[config.mk]
export PLATFORM = asap7
export DESIGN_NAME = reg_file_param
export DESIGN_NICKNAME = d
export VERILOG_FILES = /design/src/rtl/regfile_pkg.sv /design/src/rtl/regfile_clr_fsm.sv /design/src/rtl/reg_file_param.sv
export SDC_FILE = /design/constraint.sdc
export NUM_CORES = 1
export LEC_CHECK = 0
export ABC_CLOCK_PERIOD_IN_PS = 1170
export BUFFER_PORTS_ARGS = -buffer_cell BUFx2_ASAP7_75t_R
export CORE_ASPECT_RATIO = 1.4
export CORE_MARGIN = 1.2
export CORE_UTILIZATION = 65
export CORNER = WC
export CTS_BUF_LIST = BUFx8_ASAP7_75t_R
export CTS_CLUSTER_DIAMETER = 8
export DETAILED_ROUTE_END_ITERATION = 10
export HOLD_SLACK_MARGIN = 8.0
export PLACE_DENSITY = 0.89
export SYNTH_ARGS = -nofsm -noshare
export SYNTH_HDL_FRONTEND = slang
export SYNTH_SLANG_ARGS = --single-unit
export TNS_END_PERCENT = 30
[constraint.sdc]
# times in ps, capacitances in fF
create_clock -name clock -period 1170 [get_ports clock]
set_input_delay 0 -clock clock [delete_from_list [all_inputs] [get_ports clock]]
set_output_delay 0 -clock clock [all_outputs]
set_load 1 [all_outputs]
[src/rtl/regfile_pkg.sv]
// Shared types and constants for the parametrised register file.
// Holds the clear-sweep state encoding and the address-width helper.
package regfile_pkg;

  localparam int DEF_WIDTH = 16;
  localparam int DEF_NREGS = 4;

  typedef enum logic [1:0] {
    ST_IDLE  = 2'd0,
    ST_CLEAR = 2'd1,
    ST_DONE  = 2'd2
  } clr_state_e;

  function automatic int clog2(input int n);
    int r;
    r = 0;
    while ((1 << r) < n) r++;
    return r;
  endfunction

endpackage

[src/rtl/regfile_clr_fsm.sv]
// Clear-sweep sequencer: walks registers 1..NREGS-1, zeroing one per cycle.
//   state    | meaning
//   ST_IDLE  | waiting for clr_start; write port owns the array
//   ST_CLEAR | zeroing reg[r_ptr] this cycle; busy asserted
//   ST_DONE  | one-cycle clr_done pulse; clr_start ignored
module regfile_clr_fsm
  import regfile_pkg::*;
#(
  parameter int NREGS = DEF_NREGS
) (
  input  logic                      clock,
  input  logic                      reset,
  input  logic                      clr_start,
  output logic                      busy,
  output logic                      clr_done,
  output logic                      clr_we,
  output logic [clog2(NREGS)-1:0]   clr_addr
);

  localparam int              AW   = clog2(NREGS);
  localparam logic [AW-1:0]   LAST = AW'(NREGS - 1);

  clr_state_e    r_state;
  clr_state_e    w_state_nxt;
  logic [AW-1:0] r_ptr;
  logic [AW-1:0] w_ptr_nxt;

  always_ff @(posedge clock) begin
    if (reset) begin
      r_state <= ST_IDLE;
      r_ptr   <= '0;
    end else begin
      r_state <= w_state_nxt;
      r_ptr   <= w_ptr_nxt;
    end
  end

  always_comb begin
    w_state_nxt = r_state;
    w_ptr_nxt   = r_ptr;
    busy        = 1'b0;
    clr_done    = 1'b0;
    clr_we      = 1'b0;
    case (r_state)
      ST_IDLE: begin
        if (clr_start) begin
          w_state_nxt = ST_CLEAR;
          w_ptr_nxt   = AW'(1);
        end
      end
      ST_CLEAR: begin
        busy      = 1'b1;
        clr_we    = 1'b1;
        w_ptr_nxt = r_ptr + AW'(1);
        if (r_ptr == LAST) w_state_nxt = ST_DONE;
      end
      ST_DONE: begin
        clr_done    = 1'b1;
        w_state_nxt = ST_IDLE;
      end
      default: w_state_nxt = ST_IDLE;
    endcase
  end

  assign clr_addr = r_ptr;

endmodule

[src/rtl/reg_file_param.sv]
// NREGS x WIDTH register file: two combinational read ports, one write port,
// register 0 hardwired to zero, optional write bypass and a sequenced clear.
module reg_file_param
  import regfile_pkg::*;
#(
  parameter int WIDTH  = DEF_WIDTH,
  parameter int NREGS  = DEF_NREGS,
  parameter bit BYPASS = 1'b1
) (
  input  logic                      clock,
  input  logic                      reset,
  input  logic [clog2(NREGS)-1:0]   rr1,
  input  logic [clog2(NREGS)-1:0]   rr2,
  input  logic [clog2(NREGS)-1:0]   wr,
  input  logic [WIDTH-1:0]          wd,
  input  logic                      regwrite,
  input  logic                      clr_start,
  output logic [WIDTH-1:0]          rd1,
  output logic [WIDTH-1:0]          rd2,
  output logic                      busy,
  output logic                      clr_done
);

  localparam int AW = clog2(NREGS);

  logic [WIDTH-1:0] r_regs [NREGS];
  logic             w_clr_we;
  logic [AW-1:0]    w_clr_addr;
  logic             w_wen;

  // The sweep owns the array while busy, so the write port is gated off.
  assign w_wen = regwrite && !busy && (wr != '0);

  regfile_clr_fsm #(
    .NREGS (NREGS)
  ) u_clr_fsm (
    .clock     (clock),
    .reset     (reset),
    .clr_start (clr_start),
    .busy      (busy),
    .clr_done  (clr_done),
    .clr_we    (w_clr_we),
    .clr_addr  (w_clr_addr)
  );

  always_ff @(posedge clock) begin
    if (reset) begin
      for (int i = 0; i < NREGS; i++) r_regs[i] <= '0;
    end else if (w_clr_we) begin
      r_regs[w_clr_addr] <= '0;
    end else if (w_wen) begin
      r_regs[wr] <= wd;
    end
  end

  // w_wen already excludes address 0, so bypass can never expose a reg-0 write.
  always_comb begin
    rd1 = (rr1 == '0) ? '0 : r_regs[rr1];
    rd2 = (rr2 == '0) ? '0 : r_regs[rr2];
    if (BYPASS && w_wen && (wr == rr1)) rd1 = wd;
    if (BYPASS && w_wen && (wr == rr2)) rd2 = wd;
  end

endmodule

==> summary.log, run 1 <==
qor: outcome.status complete, no violations
qor: timing.period_share 50.55%
qor: worst_hold_path.min_path_type in -> reg
qor: route.drc 0
qor: route.initialDrtViolationCount 222
qor: timing.setup_viol 0
qor: timing.worst_pin_slew 293.3 ps
qor: route.via_count 5429
qor: die.initial_utilization 66.85%
qor: clock_network.postCtsResizedCells 0
qor: layout.fraction_of_layout_cells_with_a_size_suffix_above_1 30.25%
qor: placement.placed_cell_area 65.77 sq um
qor: die.row_count 43
qor: die.chipHeight 14.27 um
qor: clock_network.post-cts-setup-buffers 0
qor: route.avgViaCountPerCell 7.972
qor: yosys.synth.distinct_cells 27
qor: route.routed-wl-m4 194 um
qor: route.post_drt_wl_per_cell 2.178 um
qor: timing.max_freq 1.691 GHz
qor: timing.timing.slew.headroom 8.359%
qor: timing.hold_viol 0
qor: global_route.total_global_routing_overflow 0
qor: layout.area_growth_from_synthesis_to_final_layout 8.207%
qor: route.top_signal_layer_used M6
qor: yosys.yosysWarnings 1
qor: worst_setup_path.crit_path_cell_trace INVx1, AND3x1, AO32x1, AO21x2, NOR2x1
qor: global_route.grt_pass1_wl 2393 um
qor: timing.setup_tns 0 ps
qor: power_and_ir_drop.irDropWorstVdd 906.1 uV
qor: yosys.yosys.area_share.adder 0%
qor: global_route.grt_max_degree 49
qor: placement.hpwlAfterDp 930.9 um
qor: yosys.synth.yosys.seq_area_share 30.33%
qor: yosys.post_synth_xor_area_fraction 0.4906%
qor: die.die_width 10.88 um
qor: timing.setup_repair_after_global_routing_missed_its_margin false
qor: worst_setup_path.critical_path_arrival 655 ps
qor: placement.place.gp.congestion 0.5618
qor: timing.final.min_clock_period 591.5 ps
qor: worst_setup_path.slowest_delay 154 ps
qor: yosys.post_synth_instance_area 65.38 sq um
qor: yosys.syn-num-nets 590
qor: power_and_ir_drop.overall_power_consumption 133.8 uW
qor: die.floorplan.io_pins 60
qor: yosys.post_synth.cell_area_avg 0.1159 sq um
qor: global_route.first_global_vias 5068
qor: yosys.synth_top_cell_by_area DFFHQNx1
qor: clock_network.clkTransAtPathRegs 23 ps
qor: clock_network.worst_skew_pair.late_latency 75 ps
qor: yosys.ys_ff_latch 68
qor: yosys.synth_comb_area_leader compound AO/OA/AOI/OAI gates
qor: placement.dpl_worst_slack 597.1 ps
qor: clock_network.cts_tree built
qor: layout.final_net_count 616
qor: route.routedLengthm2 440 um
qor: clock_network.maximum_count_of_clock_buffers_along_a_single_path 2
qor: worst_setup_path.slowest_stage AO21x2
qor: worst_setup_path.endpoint_kind register
qor: yosys.asyncSetResetFlopFracSynth 0%
qor: layout.final.fill_count 506
qor: die.core-area 97.80 sq um
qor: route.ant_nets 0
qor: die.die_area 155.1 sq um
qor: timing.timing.final.ws_setup 578.5 ps
qor: yosys.ys.flop_type DFFHQNx1
qor: worst_setup_path.cp-start-kind register
qor: route.detailedRoute.firstPassIterationCount 4
qor: worst_setup_path.worst-path-max-fanout 18
qor: route.finalWirelength 1483 um
qor: clock_network.numCtsBuffers 9
qor: run.drv_cap 0
qor: route.routed-wl-m3 798 um
qor: yosys.post_synth_and_or_nand_nor_area_fraction 23.62%
qor: clock_network.h_tree_lvls 3
qor: yosys.synth_largest_type_area_fraction 30.33%
qor: worst_setup_path.worst-setup-path-type reg -> reg
qor: yosys.largest_cells_by_area_after_synthesis DFFHQNx1, AO21x1, NOR2x1, BUFx2, OA211x2
qor: timing.clock_skew 3.526 ps
qor: placement.dp.cells 629
qor: yosys.synth_compound_gate_area_share 32.34%
qor: layout.final_cell_count_no_fill 681
qor: placement.placement.io_buffers 59
qor: timing.maxSlewViolCount 0
qor: global_route.global_route.usage.total 11.64%
qor: clock_network.cts_num_sinks 68
qor: power_and_ir_drop.p_per_cell_area 1892 mW/mm^2
qor: power_and_ir_drop.p_leak 0.8656 uW
qor: worst_setup_path.wp_data_required 1234 ps
qor: yosys.synth_cells 564
qor: layout.final_area 70.74 sq um
qor: layout.antenna-diode-count 0
qor: clock_network.cts_root_buf BUFx8
-- layer usage --
metal / GRT usage, % / vias to the layer above
M1: - / 2021
M6: 0 / 0
M4: 2.990 / 57
M7: 0 / -
M3: 25.87 / 523
M2: 23.92 / 2824
M5: 3.129 / 4
-- power by group --
group,switching (uW),internal (uW)
combinational,15.6,11.8
clock,21.3,26.5
sequential,1.26,56.6
-- cells in the mapped netlist (2+ instances only) --
cell and number:
DFFHQNx1 68, OA211x2 37, NAND2x2 2, AO21x1 101
BUFx6f 5, AND2x2 6, AND4x1 32, OA21x2 6
INVx1 43, BUFx2 72, NOR2x2 10, AO22x1 16
AOI22x1 2, OR3x1 2, AND3x1 6, XNOR2x2 2
NAND2x1 32, NOR2x1 71, AO32x1 33, AOI21x1 7
BUFx3 5
-- critical path, delay by kind of cell, from the launching register on --
| family | cells | cell delay (ps) |
|---|---|---|
| and+or+nand+nor | 2 | 114 |
| buffers and inverters | 1 | 48 |
| DFF | 1 | 111 |
| AOI/OAI and AO/OA | 2 | 301 |
-- layout by cell type, fill, tap and decap left out, drive strengths merged, types with 2 or more instances in the layout --
cell	synthesis	layout
BUF	83	109
AO21	101	101
NOR2	81	81
DFFHQN	68	68
INV	44	49
OA211	37	37
NAND2	34	34
AO32	33	33
AND4	32	32
AO22	16	16
AOI21	7	7
AND2	6	6
OA21	6	6
AND3	6	6
XNOR2	2	2
AOI22	2	2
OR3	2	2
-- through the flow --
step	utilization, %	hold slack, ps
finish	72.33	10.08
global route	72.33	8.455
CTS	72.33	8.219
detailed placement	67.25	48.44
global placement	67.25	47.64
floorplan	-	10.88
-- path summary, 6_finish.rpt --
path / depth (start not counted) / end / slack [ps] / startpoint
worst max-delay path: 5 / r_regs[0][5]$_SDFFCE_PN0P_ / 579 / u_clr_fsm.r_state[0]$_SDFFE_PP0P_
worst min-delay path: 4 / r_regs[2][0]$_SDFFCE_PN0P_ / 10 / wd[0]
worst max register to register: 5 / r_regs[0][5]$_SDFFCE_PN0P_ / 579 / u_clr_fsm.r_state[0]$_SDFFE_PP0P_
worst min register to register: 1 / r_regs[3][10]$_DFFE_PP_ / 79 / r_regs[3][10]$_DFFE_PP_
-- registers in the layout (all words and copies together), names as in the netlist --
register            count
r_regs                 64
u_clr_fsm.clr_addr      2
u_clr_fsm.r_state       2
-- cell type report --
type                    instances  area (sq um)  area share (%)
well taps                      86         2.508           3.545
multi-input cells             369         36.92           52.18
clock inverters                 5        0.4228          0.5977
inverters                      44         1.968           2.782
clock buffers                  11         1.925           2.721
repair buffers                 98         7.173           10.14
flip-flops and latches         68         19.83           28.03
-- cells by family after synthesis --
group           Yosys count
simple gates            163
buf+inv                 127
flops                    68
xor+xnor                  2
compound gates          204
-- what timing repair did --
| item | CTS | global route |
|---|---|---|
| endpoints found under the setup margin | 0 | 0 |
| hold buffers | 36 | 0 |
| hold endpoints to repair | 50 | 0 |
No activity file was read; power rests on OpenSTA's default activity.
==> inputs of run 2 (changes only) <==
--- a/config.mk
+++ b/config.mk
@@ -5,17 +5,17 @@
 export SDC_FILE = /design/constraint.sdc
 export NUM_CORES = 1
 export LEC_CHECK = 0
-export ABC_CLOCK_PERIOD_IN_PS = 1170
+export ABC_CLOCK_PERIOD_IN_PS = 504
 export BUFFER_PORTS_ARGS = -buffer_cell BUFx2_ASAP7_75t_R
 export CORE_ASPECT_RATIO = 1.4
 export CORE_MARGIN = 1.2
-export CORE_UTILIZATION = 65
+export CORE_UTILIZATION = 55
 export CORNER = WC
 export CTS_BUF_LIST = BUFx8_ASAP7_75t_R
 export CTS_CLUSTER_DIAMETER = 8
 export DETAILED_ROUTE_END_ITERATION = 10
 export HOLD_SLACK_MARGIN = 8.0
-export PLACE_DENSITY = 0.89
+export PLACE_DENSITY = 0.8
 export SYNTH_ARGS = -nofsm -noshare
 export SYNTH_HDL_FRONTEND = slang
 export SYNTH_SLANG_ARGS = --single-unit
==> constraint.sdc (replaced) <==
# times in ps, capacitances in fF
create_clock -name clock -period 504 [get_ports clock]
set_input_delay 0 -clock clock [delete_from_list [all_inputs] [get_ports clock]]
set_output_delay 0 -clock clock [all_outputs]
set_load 1 [all_outputs]
==> run 2 against run 1 <==
Wire length rose by 4.7%. Count of clock-buffer cells in the layout decreased by 1. Register-to-register slack worse by 560 ps. Utilization fell by 10 points. Total power is 130% higher. Flip-flop and latch count did not move. Clock skew is 0.063 ps lower. Clock power up 110%. Via count shrank 0.85%. Critical path type unchanged. Critical endpoint is now r_regs[0][2]$_SDFFCE_PN0P_. Highest routed layer is now M5.
==> summary.log, run 2 (same netlist as run 1, synthesis figures left out) <==
qor: outcome.status complete, no violations [unchanged]
qor: timing.worst_pin_slew 236.9 ps [was 293.3 ps]
qor: route.via_count 5383 [was 5429]
qor: timing.final.min_clock_period 481.7 ps [was 591.5 ps]
qor: worst_setup_path.critical_path_arrival 548 ps [was 655 ps]
qor: timing.hold_viol 0 [unchanged]
qor: timing.timing.final.ws_setup 22.28 ps [was 578.5 ps]
qor: layout.largest-register r_regs [unchanged]
qor: route.top_signal_layer_used M5 [was M6]
qor: worst_setup_path.worst-path-max-fanout 11 [was 18]
qor: timing.setup_repair_after_global_routing_missed_its_margin false [unchanged]
qor: route.ant_nets 0 [unchanged]
qor: layout.commonest_non_fill_non_tap_cells_in_the_layout AO21x1, BUFx2, NOR2x1, DFFHQNx1, INVx1 [unchanged]
qor: clock_network.h_tree_lvls 3 [unchanged]
qor: timing.period_share 95.58% [was 50.55%]
qor: worst_setup_path.worst-setup-path-type reg -> reg [unchanged]
qor: worst_setup_path.cp-start-kind register [unchanged]
qor: timing.clock_skew 3.462 ps [was 3.526 ps]
qor: route.detailedRoute.firstPassIterationCount 4 [unchanged]
qor: global_route.grt_max_degree 46 [was 49]
qor: clock_network.cts_tree built [unchanged]
qor: die.core-area 115.8 sq um [was 97.80 sq um]
qor: run.drv_cap 0 [unchanged]
qor: route.drc 0 [unchanged]
qor: layout.post-route-util 62.29% [was 72.33%]
qor: clock_network.maximum_count_of_clock_buffers_along_a_single_path 2 [unchanged]
qor: power_and_ir_drop.overall_power_consumption 303.8 uW [was 133.8 uW]
qor: worst_setup_path.slowest_stage DFFHQNx1 [was AO21x2]
qor: die.floorplan.io_pins 60 [unchanged]
qor: power_and_ir_drop.p_per_cell_area 4212 mW/mm^2 [was 1892 mW/mm^2]
qor: die.die_width 11.61 um [was 10.88 um]
qor: worst_hold_path.min_path_type in -> reg [unchanged]
qor: global_route.total_global_routing_overflow 0 [unchanged]
qor: worst_setup_path.endpoint_kind register [unchanged]
qor: worst_setup_path.crit_path_cell_trace INVx1, AND3x1, AO32x1, AO21x2, BUFx3, NOR2x1 [was INVx1, AND3x1, AO32x1, AO21x2, NOR2x1]
qor: clock_network.cts_root_buf BUFx8 [unchanged]
qor: layout.fraction_of_layout_cells_with_a_size_suffix_above_1 31.47% [was 30.25%]
qor: placement.place.gp.congestion 0.5540 [was 0.5618]
qor: global_route.global_route.usage.total 10.84% [was 11.64%]
qor: route.routedLengthm2 504 um [was 440 um]
qor: clock_network.numCtsBuffers 9 [unchanged]
qor: power_and_ir_drop.p_leak 0.8924 uW [was 0.8656 uW]
qor: die.chipHeight 15.30 um [was 14.27 um]
qor: layout.antenna-diode-count 0 [unchanged]
qor: route.avgViaCountPerCell 7.679 [was 7.972]
qor: global_route.first_global_vias 5061 [was 5068]
qor: route.routed-wl-m3 833 um [was 798 um]
qor: clock_network.cts_num_sinks 68 [unchanged]
qor: worst_setup_path.crit_buf_inv 2 [was 1]
qor: route.routed-wl-m4 161 um [was 194 um]
qor: clock_network.worst_skew_pair.late_latency 75 ps [about the same]
qor: worst_setup_path.slowest_delay 114 ps [was 154 ps]
qor: timing.maxSlewViolCount 0 [unchanged]
qor: die.row_count 47 [was 43]
qor: placement.dpl_worst_slack 31.67 ps [was 597.1 ps]
qor: die.die_area 177.7 sq um [was 155.1 sq um]
qor: timing.timing.slew.headroom 25.96% [was 8.359%]
qor: layout.final_common_cell AO21x1 [unchanged]
qor: placement.dp.cells 646 [was 629]
qor: timing.setup_tns 0 ps [unchanged]
qor: worst_setup_path.family_with_the_most_delay_on_the_worst_path compound AO/OA/AOI/OAI gates [unchanged]
qor: layout.final_net_count 628 [was 616]
qor: worst_setup_path.wp_data_required 570 ps [was 1234 ps]
qor: route.finalWirelength 1553 um [was 1483 um]
qor: layout.final_cell_count_no_fill 701 [was 681]
qor: timing.max_freq 2.076 GHz [was 1.691 GHz]
qor: placement.placement.io_buffers 59 [unchanged]
qor: clock_network.clkTransAtPathRegs 22 ps [was 23 ps]
qor: die.initial_utilization 56.45% [was 66.85%]
qor: route.initialDrtViolationCount 139 [was 222]
qor: route.post_drt_wl_per_cell 2.215 um [was 2.178 um]
qor: layout.area_growth_from_synthesis_to_final_layout 10.35% [was 8.207%]
qor: layout.largest_reg_flops 64 [unchanged]
qor: placement.hpwlAfterDp 1006 um [was 930.9 um]
qor: power_and_ir_drop.irDropWorstVdd 1491 uV [was 906.1 uV]
qor: timing.setup_viol 0 [unchanged]
qor: global_route.grt_pass1_wl 2473 um [was 2393 um]
[run 2: cell count changes in the layout (fill, tap and decap cells not counted), sizes merged]
cell  previous run  this run
BUF            109       120
INV             49        50
[run 2: routing by layer]
| layer | vias to the layer above | track usage (%) |
|---|---|---|
| M7 | - | 0 |
| M4 | 60 | 2.708 |
| M1 | 2045 | - |
| M6 | 0 | 0 |
| M5 | 0 | 3.219 |
| M3 | 397 | 24.42 |
| M2 | 2881 | 21.76 |
[run 2: final cells by class]
type	count	area [sq um]
fillers	606	43.67
multi-input cells	369	36.92
flip-flops and latches	68	19.83
repair buffers	110	8.544
well taps	94	2.741
inverters	44	1.983
clock buffers	10	1.750
clock inverters	6	0.3791
[run 2: final timing paths]
path | start | to | depth (start not counted) | slack (ps)
max | u_clr_fsm.r_state[0]$_SDFFE_PP0P_ | r_regs[0][2]$_SDFFCE_PN0P_ | 6 | 22
min | wd[4] | r_regs[1][4]$_SDFFCE_PN0P_ | 4 | 10
max reg2reg | u_clr_fsm.r_state[0]$_SDFFE_PP0P_ | r_regs[0][2]$_SDFFCE_PN0P_ | 6 | 22
min reg2reg | r_regs[3][10]$_DFFE_PP_ | r_regs[3][10]$_DFFE_PP_ | 1 | 79
[run 2: power breakdown]
group / switching [uW] / internal [uW]
combinational: 37.1 / 29.4
clock: 46.5 / 55.5
sequential: 3.01 / 131
total: 86.6 / 216
[run 2: through the flow]
| stage | hold slack, ps | cell area [sq um] |
|---|---|---|
| after floorplan | 10.88 | 65.38 |
| after global placement | 49.05 | 66.98 |
| after CTS | 8.935 | 71.91 |
| final | 9.661 | 72.14 |
| after global routing | 9.042 | 72.14 |
| after detailed placement | 49.95 | 66.98 |
[run 2: worst register-to-register path: cells and delay by family, from the launching register on]
| family | cells | stage delay [ps] |
|---|---|---|
| compound gates | 2 | 145 |
| flops | 1 | 114 |
| simple gates | 2 | 103 |
| buf+inv | 2 | 112 |
[run 2: timing repair]
action,CTS,global route
gates resized for setup,1,0
hold buffers,35,0
endpoints found under the setup margin,32,16
setup buffers,2,2
hold endpoints to repair,51,0
==> inputs of run 3 (changes only) <==
--- a/config.mk
+++ b/config.mk
@@ -5,17 +5,17 @@
 export SDC_FILE = /design/constraint.sdc
 export NUM_CORES = 1
 export LEC_CHECK = 0
-export ABC_CLOCK_PERIOD_IN_PS = 504
+export ABC_CLOCK_PERIOD_IN_PS = 620
 export BUFFER_PORTS_ARGS = -buffer_cell BUFx2_ASAP7_75t_R
 export CORE_ASPECT_RATIO = 1.4
 export CORE_MARGIN = 1.2
-export CORE_UTILIZATION = 55
+export CORE_UTILIZATION = 65
 export CORNER = WC
 export CTS_BUF_LIST = BUFx8_ASAP7_75t_R
 export CTS_CLUSTER_DIAMETER = 8
 export DETAILED_ROUTE_END_ITERATION = 10
 export HOLD_SLACK_MARGIN = 8.0
-export PLACE_DENSITY = 0.8
+export PLACE_DENSITY = 0.89
 export SYNTH_ARGS = -nofsm -noshare
 export SYNTH_HDL_FRONTEND = slang
 export SYNTH_SLANG_ARGS = --single-unit
==> constraint.sdc (replaced) <==
# times in ps, capacitances in fF
create_clock -name clock -period 620 [get_ports clock]
set_input_delay 0 -clock clock [delete_from_list [all_inputs] [get_ports clock]]
set_output_delay 0 -clock clock [all_outputs]
set_load 1 [all_outputs]
==> run 3 against run 2 <==
Combinational power fell by 21%. Clock skew barely moved. Final cell count decreased by 2.4%. Count of clock-buffer cells in the layout is 2 higher. Critical endpoint is now rd2[15]. Largest cell class unchanged. Highest routed layer unchanged.
==> summary.log, run 3 (same netlist as run 1, synthesis figures left out) <==
qor: layout.area_growth_from_synthesis_to_final_layout 8.541% [was 10.35%]
qor: clock_network.clkTransAtPathRegs 22 ps [about the same]
qor: layout.largest-register r_regs [unchanged]
qor: route.finalWirelength 1518 um [was 1553 um]
qor: worst_setup_path.setup.reg_to_reg.worst_slack 112 ps [was 22 ps]
qor: route.post_drt_wl_per_cell 2.219 um [was 2.215 um]
qor: power_and_ir_drop.power.net_switching 68.29 uW [was 86.61 uW]
qor: power_and_ir_drop.p_comb_share 21.1% [was 22.1%]
qor: worst_setup_path.wp_data_required 620 ps [was 570 ps]
qor: layout.final.fill_count 498 [was 606]
qor: layout.largest_reg_flops 64 [unchanged]
qor: power_and_ir_drop.p_per_cell_area 3530 mW/mm^2 [was 4212 mW/mm^2]
qor: worst_setup_path.worst-setup-path-type reg -> out [was reg -> reg]
qor: timing.max_freq 1.729 GHz
qor: worst_setup_path.regToRegEndpoint r_regs[0][5]$_SDFFCE_PN0P_ [was r_regs[0][2]$_SDFFCE_PN0P_]
qor: global_route.grt_max_degree 49 [was 46]
qor: layout.antenna-diode-count 0 [unchanged]
qor: timing.worst_pin_slew 265.2 ps [was 236.9 ps]
qor: placement.hpwlAfterDp 956.8 um [was 1006 um]
qor: power_and_ir_drop.seq_power_share 43.7% [was 44.3%]
qor: route.detailedRoute.firstPassIterationCount 4 [unchanged]
qor: worst_setup_path.crit_buf_inv 2 [unchanged]
qor: timing.clock_skew 3.438 ps [was 3.462 ps]
qor: route.routed-wl-m3 798 um [was 833 um]
qor: route.drc 0 [unchanged]
qor: timing.maxSlewViolCount 0 [unchanged]
qor: clock_network.cts_tree built [unchanged]
qor: route.routedLengthm2 482 um [was 504 um]
qor: die.initial_utilization 66.85% [was 56.45%]
qor: timing.setup_repair_after_global_routing_missed_its_margin false [unchanged]
qor: layout.final_area 70.96 sq um [was 72.14 sq um]
qor: die.core-area 97.80 sq um [was 115.8 sq um]
qor: clock_network.worst_skew_pair.late_latency 75 ps [about the same]
qor: global_route.global_route.usage.total 11.70% [was 10.84%]
qor: timing.setup_tns 0 ps [unchanged]
qor: power_and_ir_drop.power_switching_share 27.26% [was 28.50%]
qor: worst_setup_path.critical_path_arrival 578 ps [was 548 ps]
qor: placement.place.gp.congestion 0.5526 [was 0.5540]
qor: worst_setup_path.slowest_delay 97 ps [was 114 ps]
qor: die.row_count 43 [was 47]
qor: global_route.grt_pass1_wl 2378 um [was 2473 um]
qor: layout.final_common_cell AO21x1 [unchanged]
qor: layout.final_cell_count_no_fill 684 [was 701]
qor: clock_network.cts_root_buf BUFx8 [unchanged]
qor: worst_setup_path.family_with_the_most_delay_on_the_worst_path compound AO/OA/AOI/OAI gates [unchanged]
qor: power_and_ir_drop.p_leak 0.8699 uW [was 0.8924 uW]
qor: power_and_ir_drop.p_int 181.4 uW [was 216.3 uW]
qor: timing.final.min_clock_period 578.3 ps
qor: worst_hold_path.min_path_type in -> reg [unchanged]
qor: route.ant_nets 0 [unchanged]
qor: clock_network.h_tree_lvls 3 [unchanged]
qor: placement.placed_cell_area 66.22 sq um [was 66.98 sq um]
qor: worst_hold_path.holdPathEnd r_regs[2][12]$_SDFFCE_PN0P_ [was r_regs[1][4]$_SDFFCE_PN0P_]
qor: placement.placement.io_buffers 59 [unchanged]
qor: worst_setup_path.endpoint_kind primary output [was register]
qor: worst_setup_path.cp-start-kind register [unchanged]
qor: timing.setup_viol 0 [unchanged]
qor: layout.commonest_non_fill_non_tap_cells_in_the_layout AO21x1, BUFx2, NOR2x1, DFFHQNx1, INVx1 [unchanged]
qor: power_and_ir_drop.clock_power_share 35.2% [was 33.6%]
qor: route.initialDrtViolationCount 144 [was 139]
qor: global_route.first_global_vias 4935 [was 5061]
qor: worst_hold_path.whs_path_depth 4 [unchanged]
qor: die.floorplan.io_pins 60 [unchanged]
qor: worst_setup_path.crit-reg2reg-launch u_clr_fsm.r_state[0]$_SDFFE_PP0P_ [unchanged]
qor: worst_setup_path.crit_path_cell_trace INVx1, OA21x2, OA211x2, AOI21x1, AO22x1, BUFx2 [was INVx1, AND3x1, AO32x1, AO21x2, BUFx3, NOR2x1]
qor: die.die_width 10.88 um [was 11.61 um]
qor: worst_setup_path.reg2regPathDepth 5 [was 6]
qor: global_route.total_global_routing_overflow 0 [unchanged]
qor: worst_setup_path.slowest_stage DFFHQNx1 [unchanged]
qor: worst_setup_path.worst-path-max-fanout 20 [was 11]
qor: route.via_count 5294 [was 5383]
qor: layout.fraction_of_layout_cells_with_a_size_suffix_above_1 30.27% [was 31.47%]
qor: clock_network.post-cts-setup-buffers 0 [was 2]
qor: placement.dp.cells 635 [was 646]
qor: power_and_ir_drop.overall_power_consumption 250.5 uW [was 303.8 uW]
qor: clock_network.numCtsBuffers 9 [unchanged]
qor: clock_network.cts_num_sinks 68 [unchanged]
qor: timing.hold_viol 0 [unchanged]
qor: worst_hold_path.holdCritStartpoint wd[12] [was wd[4]]
qor: power_and_ir_drop.irDropWorstVdd 1613 uV [was 1491 uV]
qor: die.die_area 155.1 sq um [was 177.7 sq um]
qor: route.routed-wl-m4 179 um [was 161 um]
qor: layout.final_net_count 620 [was 628]
qor: timing.timing.slew.headroom 17.12% [was 25.96%]
qor: timing.period_share 93.27%
qor: route.avgViaCountPerCell 7.740 [was 7.679]
qor: worst_setup_path.timing.critical_path.from u_clr_fsm.r_state[1]$_SDFFE_PP0P_ [was u_clr_fsm.r_state[0]$_SDFFE_PP0P_]
qor: run.drv_cap 0 [unchanged]
qor: outcome.status complete, no violations [unchanged]
qor: die.chipHeight 14.27 um [was 15.30 um]
qor: timing.hold_ws 10.59 ps [was 9.661 ps]
qor: clock_network.maximum_count_of_clock_buffers_along_a_single_path 2 [unchanged]
run 3: changes by cell type in the layout (fill, tap and decap cells not counted):
cell	change
BUFx2	+3
INVx2	-2
INVx1	+1
BUFx8	+2
INVx3	-1
BUFx3	-5
INVx4	-1
BUFx6f	-5
BUFx5	-1
run 3: power by group through the flow:
stage	sequential (uW)	combinational [uW]	clock [uW]
5_1_grt	110	54.8	91.0
6_report	110	52.8	88.2
4_1_cts	110	52.1	87.7
3_5_place_dp	113	49.2	0
3_3_place_gp	113	48.5	0
2_1_floorplan	112	43.4	0
run 3: layer usage:
metal | global-route usage [%] | part of all wire, % | up-vias
M6 | 0 | 0 | 0
M7 | 0 | 0 | -
M2 | 24.01 | 32 | 2772
M3 | 25.58 | 53 | 423
M1 | - | - | 2028
M5 | 3.672 | 3.8 | 0
M4 | 3.117 | 12 | 71
run 3: area by class of cell:
| class | instances | area [sq um] | share of cell area (%) |
|---|---|---|---|
| clock buffers | 12 | 2.100 | 2.959 |
| clock inverters | 3 | 0.1604 | 0.2260 |
| inverters | 44 | 1.968 | 2.774 |
| multi-input cells | 369 | 36.92 | 52.02 |
| flip-flops and latches | 68 | 19.83 | 27.94 |
| well taps | 86 | 2.508 | 3.534 |
| repair buffers | 102 | 7.480 | 10.54 |
run 3: through the flow:
step / utilization [%] / setup slack, ps
3_5_place_dp: 67.71 / 125.2
3_3_place_gp: 67.71 / 137.1
4_1_cts: 72.56 / 49.92
2_1_floorplan: - / 174.3
5_1_grt: 72.56 / 25.21
6_report: 72.56 / 41.74
run 3: worst max path at each step:
| stage | cells after the start | slack [ps] | endpoint |
|---|---|---|---|
| after floorplan | 9 | 174 | r_regs[0][10]$_SDFFCE_PN0P_ |
| after global placement | 5 | 137 | r_regs[0][4]$_SDFFCE_PN0P_ |
| after detailed placement | 5 | 125 | r_regs[0][0]$_SDFFCE_PN0P_ |
| after CTS | 6 | 50 | rd2[15] |
| after global routing | 6 | 25 | rd2[15] |
| final | 6 | 42 | rd2[15] |
run 3: timing repair:
item | CTS | global route
hold buffers | 34 | 0
endpoints found under the setup margin | 0 | 0
hold endpoints to repair | 50 | 0
gates resized for setup | 0 | 0
run 3: worst reg2reg max path, delay by kind of cell (launching register included):
family,cells,stage delay (ps)
compound gates,2,214
buf+inv,1,50
flops,1,113
simple gates,2,121
